<file path="src/rtl/cpu_pkg.sv">
// Shared definitions for the PureFPGA front-end sequencer: widths, register
// indices, the core NOP word, condition/op codes and the flag bundle.
package cpu_pkg;

  localparam int WIDTH       = 16;
  localparam int REGS_CODING = 8;

  localparam int REG_SP = 6;
  localparam int REG_IP = 7;

  // Word issued to the vector core whenever nothing is forwarded.
  localparam logic [14:0] NOP = 15'h42C0;

  localparam logic [3:0] COND_AL = 4'h0;
  localparam logic [3:0] COND_EQ = 4'h1;
  localparam logic [3:0] COND_NE = 4'h2;
  localparam logic [3:0] COND_CS = 4'h3;
  localparam logic [3:0] COND_CC = 4'h4;
  localparam logic [3:0] COND_MI = 4'h5;
  localparam logic [3:0] COND_PL = 4'h6;
  localparam logic [3:0] COND_VS = 4'h7;

  localparam logic [3:0] OP_MOV = 4'h0;
  localparam logic [3:0] OP_NOT = 4'h1;
  localparam logic [3:0] OP_AND = 4'h2;
  localparam logic [3:0] OP_OR  = 4'h3;
  localparam logic [3:0] OP_XOR = 4'h4;
  localparam logic [3:0] OP_SHL = 4'h5;
  localparam logic [3:0] OP_SHR = 4'h6;
  localparam logic [3:0] OP_ADD = 4'hA;
  localparam logic [3:0] OP_SUB = 4'hB;
  localparam logic [3:0] OP_CMP = 4'hC;

  // Sub-opcodes of the ROMData[15:14]=00 group.
  localparam logic [1:0] SUB_MOVI  = 2'b01;
  localparam logic [4:0] OPC_LOAD  = 5'b00001;
  localparam logic [4:0] OPC_STORE = 5'b00011;

  typedef struct packed {
    logic z;
    logic c;
    logic n;
    logic v;
  } flags_t;

  // Condition evaluation; every unlisted code (including 1111) never executes.
  function automatic logic cond_met(input logic [3:0] cond, input flags_t f);
    logic ok;
    case (cond)
      COND_AL: ok = 1'b1;
      COND_EQ: ok = f.z;
      COND_NE: ok = ~f.z;
      COND_CS: ok = f.c;
      COND_CC: ok = ~f.c;
      COND_MI: ok = f.n;
      COND_PL: ok = ~f.n;
      COND_VS: ok = f.v;
      default: ok = 1'b0;
    endcase
    return ok;
  endfunction

endpackage

</file>
<file path="src/rtl/ip_alu.sv">
// Combinational op/flag unit for local ALU instructions. Produces the result,
// whether it should be written back, and the updated flag set.
module ip_alu
  import cpu_pkg::*;
(
  input  logic [3:0]       op_i,
  input  logic [WIDTH-1:0] dst_i,
  input  logic [WIDTH-1:0] src_i,
  input  flags_t           flags_i,
  output logic [WIDTH-1:0] result_o,
  output logic             we_o,
  output flags_t           flags_o
);

  logic [WIDTH:0] sum;
  logic [WIDTH:0] diff;
  logic           upd_zn;

  assign sum  = {1'b0, dst_i} + {1'b0, src_i};
  assign diff = {1'b0, dst_i} - {1'b0, src_i};

  // Operation select; mov is a pure copy and leaves all flags alone.
  always_comb begin
    result_o = '0;
    we_o     = 1'b0;
    upd_zn   = 1'b0;
    flags_o  = flags_i;
    case (op_i)
      OP_MOV: begin result_o = src_i;          we_o = 1'b1; end
      OP_NOT: begin result_o = ~src_i;         we_o = 1'b1; upd_zn = 1'b1; end
      OP_AND: begin result_o = dst_i & src_i;  we_o = 1'b1; upd_zn = 1'b1; end
      OP_OR:  begin result_o = dst_i | src_i;  we_o = 1'b1; upd_zn = 1'b1; end
      OP_XOR: begin result_o = dst_i ^ src_i;  we_o = 1'b1; upd_zn = 1'b1; end
      OP_SHL: begin result_o = dst_i << 1;     we_o = 1'b1; upd_zn = 1'b1; end
      OP_SHR: begin result_o = dst_i >> 1;     we_o = 1'b1; upd_zn = 1'b1; end
      OP_ADD: begin
        result_o  = sum[WIDTH-1:0];
        we_o      = 1'b1;
        upd_zn    = 1'b1;
        flags_o.c = sum[WIDTH];
        flags_o.v = (dst_i[WIDTH-1] == src_i[WIDTH-1]) &&
                    (sum[WIDTH-1] != dst_i[WIDTH-1]);
      end
      OP_SUB, OP_CMP: begin
        result_o  = diff[WIDTH-1:0];
        we_o      = (op_i == OP_SUB);
        upd_zn    = 1'b1;
        // Carry means "no borrow" for subtraction.
        flags_o.c = ~diff[WIDTH];
        flags_o.v = (dst_i[WIDTH-1] != src_i[WIDTH-1]) &&
                    (diff[WIDTH-1] != dst_i[WIDTH-1]);
      end
      default: ;
    endcase
    if (upd_zn) begin
      flags_o.z = (result_o == '0);
      flags_o.n = result_o[WIDTH-1];
    end
  end

endmodule

</file>
<file path="src/rtl/instruction_processor.sv">
// Front-end sequencer: owns ip, sp, reg0..reg5 and the Z/C/N/V flags, drives
// the ROM address from ip and splits ROM words between the vector core and
// local execution. External register loads take priority over execution.
module instruction_processor
  import cpu_pkg::*;
(
  input  logic                   clock,
  input  logic                   reset,
  input  logic [REGS_CODING-1:0] regChoose,
  input  logic [WIDTH-1:0]       regData,
  input  logic [WIDTH-1:0]       ROMData,
  output logic [14:0]            instructionOut,
  output logic [WIDTH-1:0]       ROMAddress
);

  logic [WIDTH-1:0] regs_q [REGS_CODING];
  logic [WIDTH-1:0] regs_d [REGS_CODING];
  flags_t           flags_q, flags_d;

  logic             load_cycle;
  logic             is_core, is_alu, is_movi, is_mem;
  logic [3:0]       cond;
  logic [3:0]       op;
  logic [2:0]       dst_idx, src_idx, movi_idx;
  logic [7:0]       imm8;
  logic             alu_go;
  logic [WIDTH-1:0] alu_result;
  logic             alu_we;
  flags_t           alu_flags;

  assign load_cycle = |regChoose;

  assign is_core = ROMData[15];
  assign is_alu  = (ROMData[15:14] == 2'b01);
  assign is_movi = (ROMData[15:14] == 2'b00) && (ROMData[13:12] == SUB_MOVI);
  assign is_mem  = (ROMData[15:14] == 2'b00) &&
                   ((ROMData[13:9] == OPC_LOAD) || (ROMData[13:9] == OPC_STORE));

  assign cond     = ROMData[13:10];
  assign op       = ROMData[9:6];
  assign dst_idx  = ROMData[5:3];
  assign src_idx  = ROMData[2:0];
  assign movi_idx = {1'b0, ROMData[10:9]};
  assign imm8     = ROMData[8:1];

  assign alu_go = ~load_cycle && is_alu && cond_met(cond, flags_q);

  ip_alu u_alu (
    .op_i     (op),
    .dst_i    (regs_q[dst_idx]),
    .src_i    (regs_q[src_idx]),
    .flags_i  (flags_q),
    .result_o (alu_result),
    .we_o     (alu_we),
    .flags_o  (alu_flags)
  );

  // Register file, ip and flag state.
  always_ff @(posedge clock or posedge reset) begin
    if (reset) begin
      for (int i = 0; i < REGS_CODING; i++)
        regs_q[i] <= (i == REG_SP) ? '1 : '0;
      flags_q <= '0;
    end else begin
      for (int i = 0; i < REGS_CODING; i++)
        regs_q[i] <= regs_d[i];
      flags_q <= flags_d;
    end
  end

  // Next state: loads win outright; otherwise ip advances unless an ALU write to ip jumps.
  always_comb begin
    for (int i = 0; i < REGS_CODING; i++)
      regs_d[i] = regs_q[i];
    flags_d = flags_q;
    if (load_cycle) begin
      for (int i = 0; i < REGS_CODING; i++)
        if (regChoose[i]) regs_d[i] = regData;
    end else begin
      regs_d[REG_IP] = regs_q[REG_IP] + 16'd1;
      if (alu_go) begin
        flags_d = alu_flags;
        if (alu_we) regs_d[dst_idx] = alu_result;
      end
      if (is_movi) begin
        if (ROMData[11]) regs_d[movi_idx][7:0]  = imm8;
        else             regs_d[movi_idx][15:8] = imm8;
      end
    end
  end

  // Issue decode: forward core and memory words, NOP for everything else and during reset.
  always_comb begin
    instructionOut = NOP;
    if (!reset && !load_cycle && (is_core || is_mem))
      instructionOut = ROMData[14:0];
  end

  assign ROMAddress = regs_q[REG_IP];

endmodule

</file>
<file path="config.mk">
export PLATFORM = asap7
export DESIGN_NAME = instruction_processor
export DESIGN_NICKNAME = d
export VERILOG_FILES = /design/src/rtl/cpu_pkg.sv /design/src/rtl/ip_alu.sv /design/src/rtl/instruction_processor.sv
export SDC_FILE = /design/constraint.sdc
export NUM_CORES = 1
export LEC_CHECK = 0
export ABC_AREA = 1
export BUFFER_PORTS_ARGS = -buffer_cell BUFx2_ASAP7_75t_R
export CORE_UTILIZATION = 35
export CORNER = TC
export DETAILED_ROUTE_END_ITERATION = 10
export GPL_TIMING_DRIVEN = 0
export HOLD_SLACK_MARGIN = 2.0
export PLACE_DENSITY = 0.59
export REMOVE_ABC_BUFFERS = 1
export SLEW_MARGIN = 15
export SYNTH_ARGS = -nofsm -noshare
export SYNTH_HDL_FRONTEND = slang
export SYNTH_SLANG_ARGS = --single-unit
</file>
<file path="constraint.sdc">
# times in ps, capacitances in fF
create_clock -name clock -period 1530 [get_ports clock]
set_input_delay 229.5 -clock clock [delete_from_list [all_inputs] [get_ports clock]]
set_output_delay 229.5 -clock clock [all_outputs]
set_load 5 [all_outputs]
</file>
==> metrics, run 1 <==
wire length on M4 884 microns; fraction of layout cells with a size suffix above 1 18.1%; final count of hold timing violations 0; die width 28.6 microns; Worst path top cell family by delay buffers and inverters; clock sinks 132; clk slew on worst S/H paths 13 ps; Via Count 21.0k; Core ar. 702 sq um; Die ar. 815 sq um; non-filler cells, final 2,521; max-slew violations 0; status complete, no violations; Avg Inst Size Synth 0.114 sq um; ANT nets after route 0; XOR/XNOR share of the synthesized area 2.86%; leading area contributor after synthesis DFFASRHQNx1; Worst slew margin 17.5%; fin crit period 1065 ps; setup TNS 0 ps; largest net degree at the start of global routing 70; total gr overflow 0; CP endpoint kind output pin; GRT Total Usage 11.3%; Compound-Gate Fraction of Synth Area 37.4%; fin crit share 69.6%; synth top area cells DFFASRHQNx1 (20%), NOR2x1 (13%), OAI21x1 (10%); simple-gate share of the synthesized area 29.0%; post-CTS sizing 0; M2 WL 2730 microns; # setup viols final 0; htree depth 4; Initial Util 35.2%; startpoint types input port; CP bufs+invs 9; Post CTS Setup Buffer Count 0; DRC viols 0; FFs w/ async S/R, synth 100%; leakage 191 nW; Mapped Area 247 sq um; top cell type's share of synthesized area 20.3%; CTS tree built; vias in the first global route 18.2k; Top Ports 73; Synth Register Bits 132; Synth cell types 44; clk_skew 9.29 ps; DR iter-0 viols 416; Worst Tran Pin Value 264 ps; WL per Instance 3.11 microns; CP peak stage delay 79 ps; peak supply drop 0.00110 V; r2r setup slk 879 ps; slowest library cell on the worst path OR3x1; Worst EP arrival 836 ps; top-count cell post-synth NOR2x1; post-layout util 37.6%; hold-fix buffers at CTS 0; dpl hpwl 5810 microns; HP Class flip-flop to flip-flop; port buffer count 72; first-pass GRT wire length 11,300 microns; Synth Instances 2,158; Primary FF master, synth DFFASRHQNx1; Ys Warns 1; Area growth, synth to finish 6.97%; critical path's most frequent cell BUFx16f; die height 28.6 microns; clock root buffer master BUFx8; Critical Path RT 1301 ps; crit-path max FO 35; DR vias/cell 8.33; drt total wl 7850 microns; Placed Cells incl. Taps 2,488; Crit Path Class input port to output pin; drt first pass iters 4; Post-synth top cells NOR2x1 (364), INVx1 (231), OAI21x1 (221); RD Place Congestion 0.588; cell row count 98; antenna cells 0; nets 2,307; worst path cell trace BUFx2, OR4x1, NOR2x1, AND2x2, BUFx16f, BUFx16f, BUFx16f, INVx3, BUFx16f, BUFx16f, OR3x1, INVx1, NAND2x1, BUFx2; Max clock buf depth 2; max-cap violation count 0; post-synthesis sequential area ratio 20.3%; post-synthesis adder-cell area fraction 0.165%; power per cell area 1720 mW/mm^2; main combinational cell family by area after synthesis compound AO/OA/AOI/OAI gates; M3 WL 4020 microns; worst skew pair latency 84 ps; RSZ-0062 raised after global routing no; f_max 939 MHz; CTS Buf Count 17
-- worst reg2reg max path, stage by stage, from the launching register on --
cell and delay, ps:
DFFASRHQNx1 72, NOR2x1 20, AO21x1 24, OA21x2 23, AO21x1 25, AND4x1 31, NAND2x1 72, INVx1 79
OA21x2 69, INVx1 136, NOR2x1 48, AOI22x1 22
-- cell type report --
type	instances	area, sq um
Fill cell	3579	438
Multi-Input combinational cell	1641	171
Sequential cell	132	50.0
Timing Repair Buffer	93	11.7
Inverter	246	11.2
Tap cell	246	7.17
Tie cell	132	5.77
Clock buffer	18	5.51
Clock inverter	13	1.25
-- placed cells by master, fill, tap and decap left out, types with 15 or more instances in the layout --
cell,count
AO221x1,45
OAI21x1,221
OA21x2,96
BUFx2,68
XOR2x2,34
INVx1,229
DFFASRHQNx1,132
NAND2x2,15
OR3x1,24
AND3x1,46
NAND2x1,200
BUFx16f,30
AND2x2,81
NOR2x1,364
TIEHIx1,132
AO21x1,186
AOI22x1,55
NOR2x2,16
OAI22x1,16
AOI21x1,165
-- final timing paths --
path                                           to  cells after the start                    from
hold / removal             regs_q[48]$_DFFE_PP0P_                      1  regs_q[48]$_DFFE_PP0P_
setup reg to reg           regs_q[56]$_DFFE_PP0P_                     11  flags_q[3]$_DFFE_PP0P_
min in group asynchronous  regs_q[46]$_DFFE_PP0P_                      2                   reset
setup / recovery                instructionOut[9]                     14            regChoose[1]
max in group asynchronous  regs_q[20]$_DFFE_PP1P_                      5                   reset
hold reg to reg            regs_q[48]$_DFFE_PP0P_                      1  regs_q[48]$_DFFE_PP0P_
-- stage by stage --
stage | total power, mW | area (sq um) | worst slack, ps | hold slack (ps)
floorplan | 0.275 | 238 | 424 | 56.4
global placement | 0.314 | 251 | 102 | 58.6
detailed placement | 0.317 | 257 | 489 | 59.6
CTS | 0.453 | 264 | 489 | 59.4
global route | 0.468 | 264 | 460 | 62.1
finish | 0.455 | 264 | 465 | 59.9
-- kinds of logic after synthesis --
group                      Yosys count
buffers and inverters              384
other                                1
DFF                                132
xor gates and xnor gates            44
adders and majority gates            2
and+or+nand+nor                    780
AOI/OAI and AO/OA                  815
-- report_power, final --
part	leakage, nW	switching, mW	internal [mW]
clock network	10.3	0.0558	0.0813
logic	158	0.138	0.0757
registers	23.5	0.0118	0.0927
-- routing by layer --
metal	GRT usage [%]	vias to the layer above	part of all wire, %
M1	-	7289	-
M5	2.29	4	2.7
M6	0	0	0.013
M2	25.5	11885	35
M3	24.2	1668	51
M4	2.62	156	11
M7	0	-	0
-- sequential cells by signal, indices dropped and copies added (netlist names) --
| register | cells |
|---|---|
| ROMAddress | 16 |
| flags_q | 4 |
| regs_q | 112 |
Power figures use the tool's default switching activity.
==> inputs of run 2 (changes only) <==
PLACE_DENSITY = 0.61   (was 0.59)
clock period = 850 ps   (was 1530 ps; I/O delays follow)
==> run 2 against run 1 <==
- count of clock-buffer cells in the layout up 5
- combinational power grew 81%
- largest power group unchanged
- power rose by 82%
- register-to-register slack lost 670 ps
- via count shrank 0.23%
- non-clock buffer count is 2 higher
- first-iteration DRC count up 18%
- die area stayed put
- global-route usage shrank 0.089 points
- routed wire length shrank 1.2%
- flip-flop and latch count is the same
- hold slack worse by 1.0 ps
==> metrics, run 2 (synthesized netlist as in run 1, its figures left out) <==
sink of the worst hold path regs_q[48]$_DFFE_PP0P_; clock sinks 132; fill cell count 3,568; Initial Util 35.2%; fin crit period 809 ps; DR vias/cell 8.30; final worst slack 40.9 ps; pre-CTS setup slack 28.2 ps; Worst slew margin 18.9%; reg2reg end regs_q[56]$_DFFE_PP0P_; Top Ports 73; f_max 1240 MHz; Critical Path RT 723 ps; worst hold stages 1; Area growth, synth to finish 7.30%; crit-path max FO 27; largest net degree at the start of global routing 70; fin crit share 95.2%; CP peak stage delay 82 ps; CTS Buf Count 17; Worst path top cell family by delay buffers and inverters; nets 2,309; Crit Path Class input port to output pin; leakage 193 nW; register name with the most flops regs_q; placed cell areas 257 sq um; HP Class flip-flop to flip-flop; Via Count 21.0k; clk slew on worst S/H paths 14 ps; final count of hold timing violations 0; drt total wl 7760 microns; Die ar. 815 sq um; RR Startpoint flags_q[3]$_DFFE_PP0P_; max-cap violation count 0; CTS tree built; ANT nets after route 0; first-pass GRT wire length 11,200 microns; wire length on M4 1000 microns; Core ar. 702 sq um; max-slew violations 0; commonest cells after routing, fill and taps aside NOR2x1 (364), INVx1 (228), OAI21x1 (221); cell row count 98; peak supply drop 0.00211 V; Worst EP arrival 682 ps; final instance area 265 sq um; RSZ-0062 raised after global routing no; # setup viols final 0; clk_skew 7.24 ps; Worst R2R Path Depth 11; hold-fix buffers at CTS 0; htree depth 4; CP endpoint kind output pin; GRT Total Usage 11.2%; HP Start regs_q[48]$_DFFE_PP0P_; worst skew pair latency 82 ps; r2r setup slk 213 ps; die height 28.6 microns; slowest library cell on the worst path OR3x1; startpoint types input port; status complete, no violations; die width 28.6 microns; dpl hpwl 5780 microns; vias in the first global route 18.2k; port buffer count 72; fraction of layout cells with a size suffix above 1 18.2%; WL per Instance 3.07 microns; Register Area 50.0 sq um; clock root buffer master BUFx8; multi-input logic area 171 sq um; Max clock buf depth 2; RD Place Congestion 0.592; number of flip-flops in the largest register 112; total gr overflow 0; DRC viols 0; M3 WL 3930 microns; DR iter-0 viols 492; worst path cell trace BUFx2, OR4x1, NOR2x1, AND2x2, BUFx16f, BUFx16f, INVx3, BUFx16f, OR3x1, INVx2, AND2x2, BUFx2; critical path's most frequent cell BUFx16f; drt first pass iters 4; M2 WL 2700 microns; power per cell area 3130 mW/mm^2; most common cell after layout, fill and taps aside NOR2x1; CP bufs+invs 7; antenna cells 0; Worst Tran Pin Value 259 ps
-- run 2: changes by cell type in the layout (fill, tap and decap cells not counted), sizes merged --
cell,previous run,this run
INV,259,255
BUF,111,118
-- run 2: timing repair --
item	4_1_cts	5_1_grt
gates resized for setup	0	1
setup buffers	0	0
setup endpoints to repair	0	1
-- run 2: where the power goes --
group	internal, mW	switching [mW]
combinational	0.137	0.248
clock	0.162	0.0948
sequential	0.167	0.0211
total	0.466	0.364
-- run 2: cell type report --
cell class | instances | share of cell area [%]
clock buffer | 23 | 2.41
clock inverter | 9 | 0.297
inverter | 246 | 4.25
multi-input combinational | 1641 | 64.7
sequential | 132 | 18.9
tap | 246 | 2.71
tie | 132 | 2.18
timing repair buffer | 95 | 4.58
-- run 2: through the flow --
stage	hold slack (ps)	TNS [ps]	power, mW	util (%)	cells
floorplan	56.4	-361	0.495	-	2151
global placement	58.4	-29448	0.565	35.7	2469
detailed placement	58.1	0	0.570	36.7	2490
CTS	58.2	0	0.826	37.7	2522
global route	60.5	0	0.853	37.7	2524
finish	58.8	0	0.830	37.7	2524
-- run 2: worst max path at each step --
stage / startpoint / end / depth (start not counted)
after floorplan: regChoose[4] / instructionOut[13] / 7
after global placement: regChoose[1] / instructionOut[9] / 9
after detailed placement: ROMData[2] / flags_q[3]$_DFFE_PP0P_ / 17
after CTS: regChoose[1] / instructionOut[9] / 12
after global routing: regChoose[1] / instructionOut[9] / 12
final: regChoose[1] / instructionOut[13] / 12
-- run 2: routing by layer --
metal	vias to the layer above	GRT usage [%]	share of wire [%]
M7	-	0	0
M1	7294	-	-
M4	148	3.14	13
M2	11826	25.9	35
M6	0	0	0.052
M5	2	1.47	1.5
M3	1684	23.7	51
==> inputs of run 3 (changes only) <==
CORE_ASPECT_RATIO = 0.8   (was default)
==> run 3 against run 2 <==
- non-clock buffer count is 1 lower
- maximum frequency is 1.0% higher
- clock power rose by 2%
- first-iteration DRC count decreased by 22%
- utilization up 0.12 points
- hold slack lost 0.45 ps
- sequential power is essentially flat
- flip-flop and latch count unchanged
- clock skew is 0.22 ps lower
- die area barely moved
- sequential share of layout area is 0.080 points higher
- routed wire length up 4.5%
- critical endpoint is now regs_q[30]$_DFFE_PP1P_
- largest power group unchanged
- highest routed layer unchanged
==> metrics, run 3 (synthesized netlist as in run 1, its figures left out) <==
fill cell count 3,389; first-pass GRT wire length 11,600 microns; die width 31.7 microns; clock root buffer master BUFx8; max-slew violations 0; CTS tree built; Area growth, synth to finish 6.84%; RD Place Congestion 0.621; die height 25.7 microns; GRT Total Usage 11.7%; setup TNS 0 ps; cell row count 87; Placed Cells incl. Taps 2,463; non-filler cells, final 2,495; DR vias/cell 8.47; Via Count 21.1k; # setup viols final 0; number of flip-flops in the largest register 112; placed cell areas 256 sq um; largest net degree at the start of global routing 70; nets 2,308; Initial Util 35.4%; Die ar. 816 sq um; fraction of layout cells with a size suffix above 1 18.2%; port buffer count 72; CP endpoint kind flip-flop; antenna cells 0; clock sinks 132; final count of hold timing violations 0; peak supply drop 0.00198 V; final instance area 264 sq um; Post CTS Setup Buffer Count 0; leakage 192 nW; dpl hpwl 5950 microns; Worst Tran Pin Value 265 ps; Core ar. 696 sq um; ANT nets after route 0; Worst slew margin 17.1%; commonest cells after routing, fill and taps aside NOR2x1 (364), INVx1 (228), OAI21x1 (221); HP Class flip-flop to flip-flop; crit-path max FO 69; register name with the most flops regs_q; Power Total 0.836 mW; r2r setup slk 176 ps; max-cap violation count 0; drt total wl 8110 microns; Critical Path RT 907 ps; clk_skew 7.01 ps; Worst EP arrival 858 ps; CTS Buf Count 17; power per cell area 3170 mW/mm^2; most common cell after layout, fill and taps aside NOR2x1; fin crit share 94.2%; startpoint types input port; status complete, no violations; Top Ports 73; htree depth 4; Crit Path Class input port to flip-flop; vias in the first global route 18.3k; DRC viols 0; fin crit period 801 ps; post-layout util 37.9%; WL per Instance 3.25 microns; Max clock buf depth 2; hold-fix buffers at CTS 0; drt first pass iters 4; worst skew pair latency 84 ps; clk slew on worst S/H paths 13 ps; f_max 1250 MHz; total gr overflow 0; DR iter-0 viols 382; post-CTS sizing 0; RSZ-0062 raised after global routing no
-- run 3: cell count changes in the layout (fill, tap and decap cells not counted), sizes merged --
cell and change:
INV -1
-- run 3: power by group --
group	switching (mW)	leakage [nW]	total, mW	internal (mW)
clock	0.0978	11.0	0.262	0.164
combinational	0.249	158	0.385	0.136
sequential	0.0217	23.5	0.189	0.167
total	0.368	192	0.836	0.467
-- run 3: layout make-up --
cell class                      instances  area, sq um  area share (%)
Multi-Input combinational cell       1641          171            65.0
Sequential cell                       132         50.0            19.0
Timing Repair Buffer                   94         11.8            4.46
Inverter                              246         11.2            4.26
Clock buffer                           24         6.47            2.46
Tap cell                              218         6.36            2.41
Tie cell                              132         5.77            2.19
Clock inverter                          8        0.744           0.282
-- run 3: critical path, stage by stage --
cell	delay (ps)
BUFx3	37
BUFx16f	45
INVx8	37
AND3x1	68
AND3x1	105
NOR2x1	109
INVx1	160
AO221x1	63
-- run 3: final timing paths --
check	start	to	cells past startpoint
min reg2reg	regs_q[48]$_DFFE_PP0P_	regs_q[48]$_DFFE_PP0P_	1
max reg2reg	flags_q[1]$_DFFE_PP0P_	regs_q[30]$_DFFE_PP1P_	9
max	ROMData[3]	regs_q[30]$_DFFE_PP1P_	8
max in group asynchronous	reset	regs_q[23]$_DFFE_PP1P_	4
min	regs_q[48]$_DFFE_PP0P_	regs_q[48]$_DFFE_PP0P_	1
min in group asynchronous	reset	flags_q[0]$_DFFE_PP0P_	2
-- run 3: stage by stage --
| stage | hold slack, ps | setup WS (ps) |
|---|---|---|
| floorplan | 56.4 | -52.4 |
| global placement | 58.8 | -359 |
| detailed placement | 58.2 | 8.65 |
| CTS | 58.3 | 93.1 |
| global route | 58.6 | 48.4 |
| finish | 58.4 | 48.9 |
-- run 3: layer usage --
layer / vias up / wire [microns] / track usage, %
M1: 7292 / - / -
M2: 11729 / 2880 / 28.1
M3: 1947 / 3700 / 22.1
M4: 171 / 1370 / 5.40
M5: 4 / 156 / 1.77
M6: 0 / 1 / 0
M7: - / 0 / 0.0136
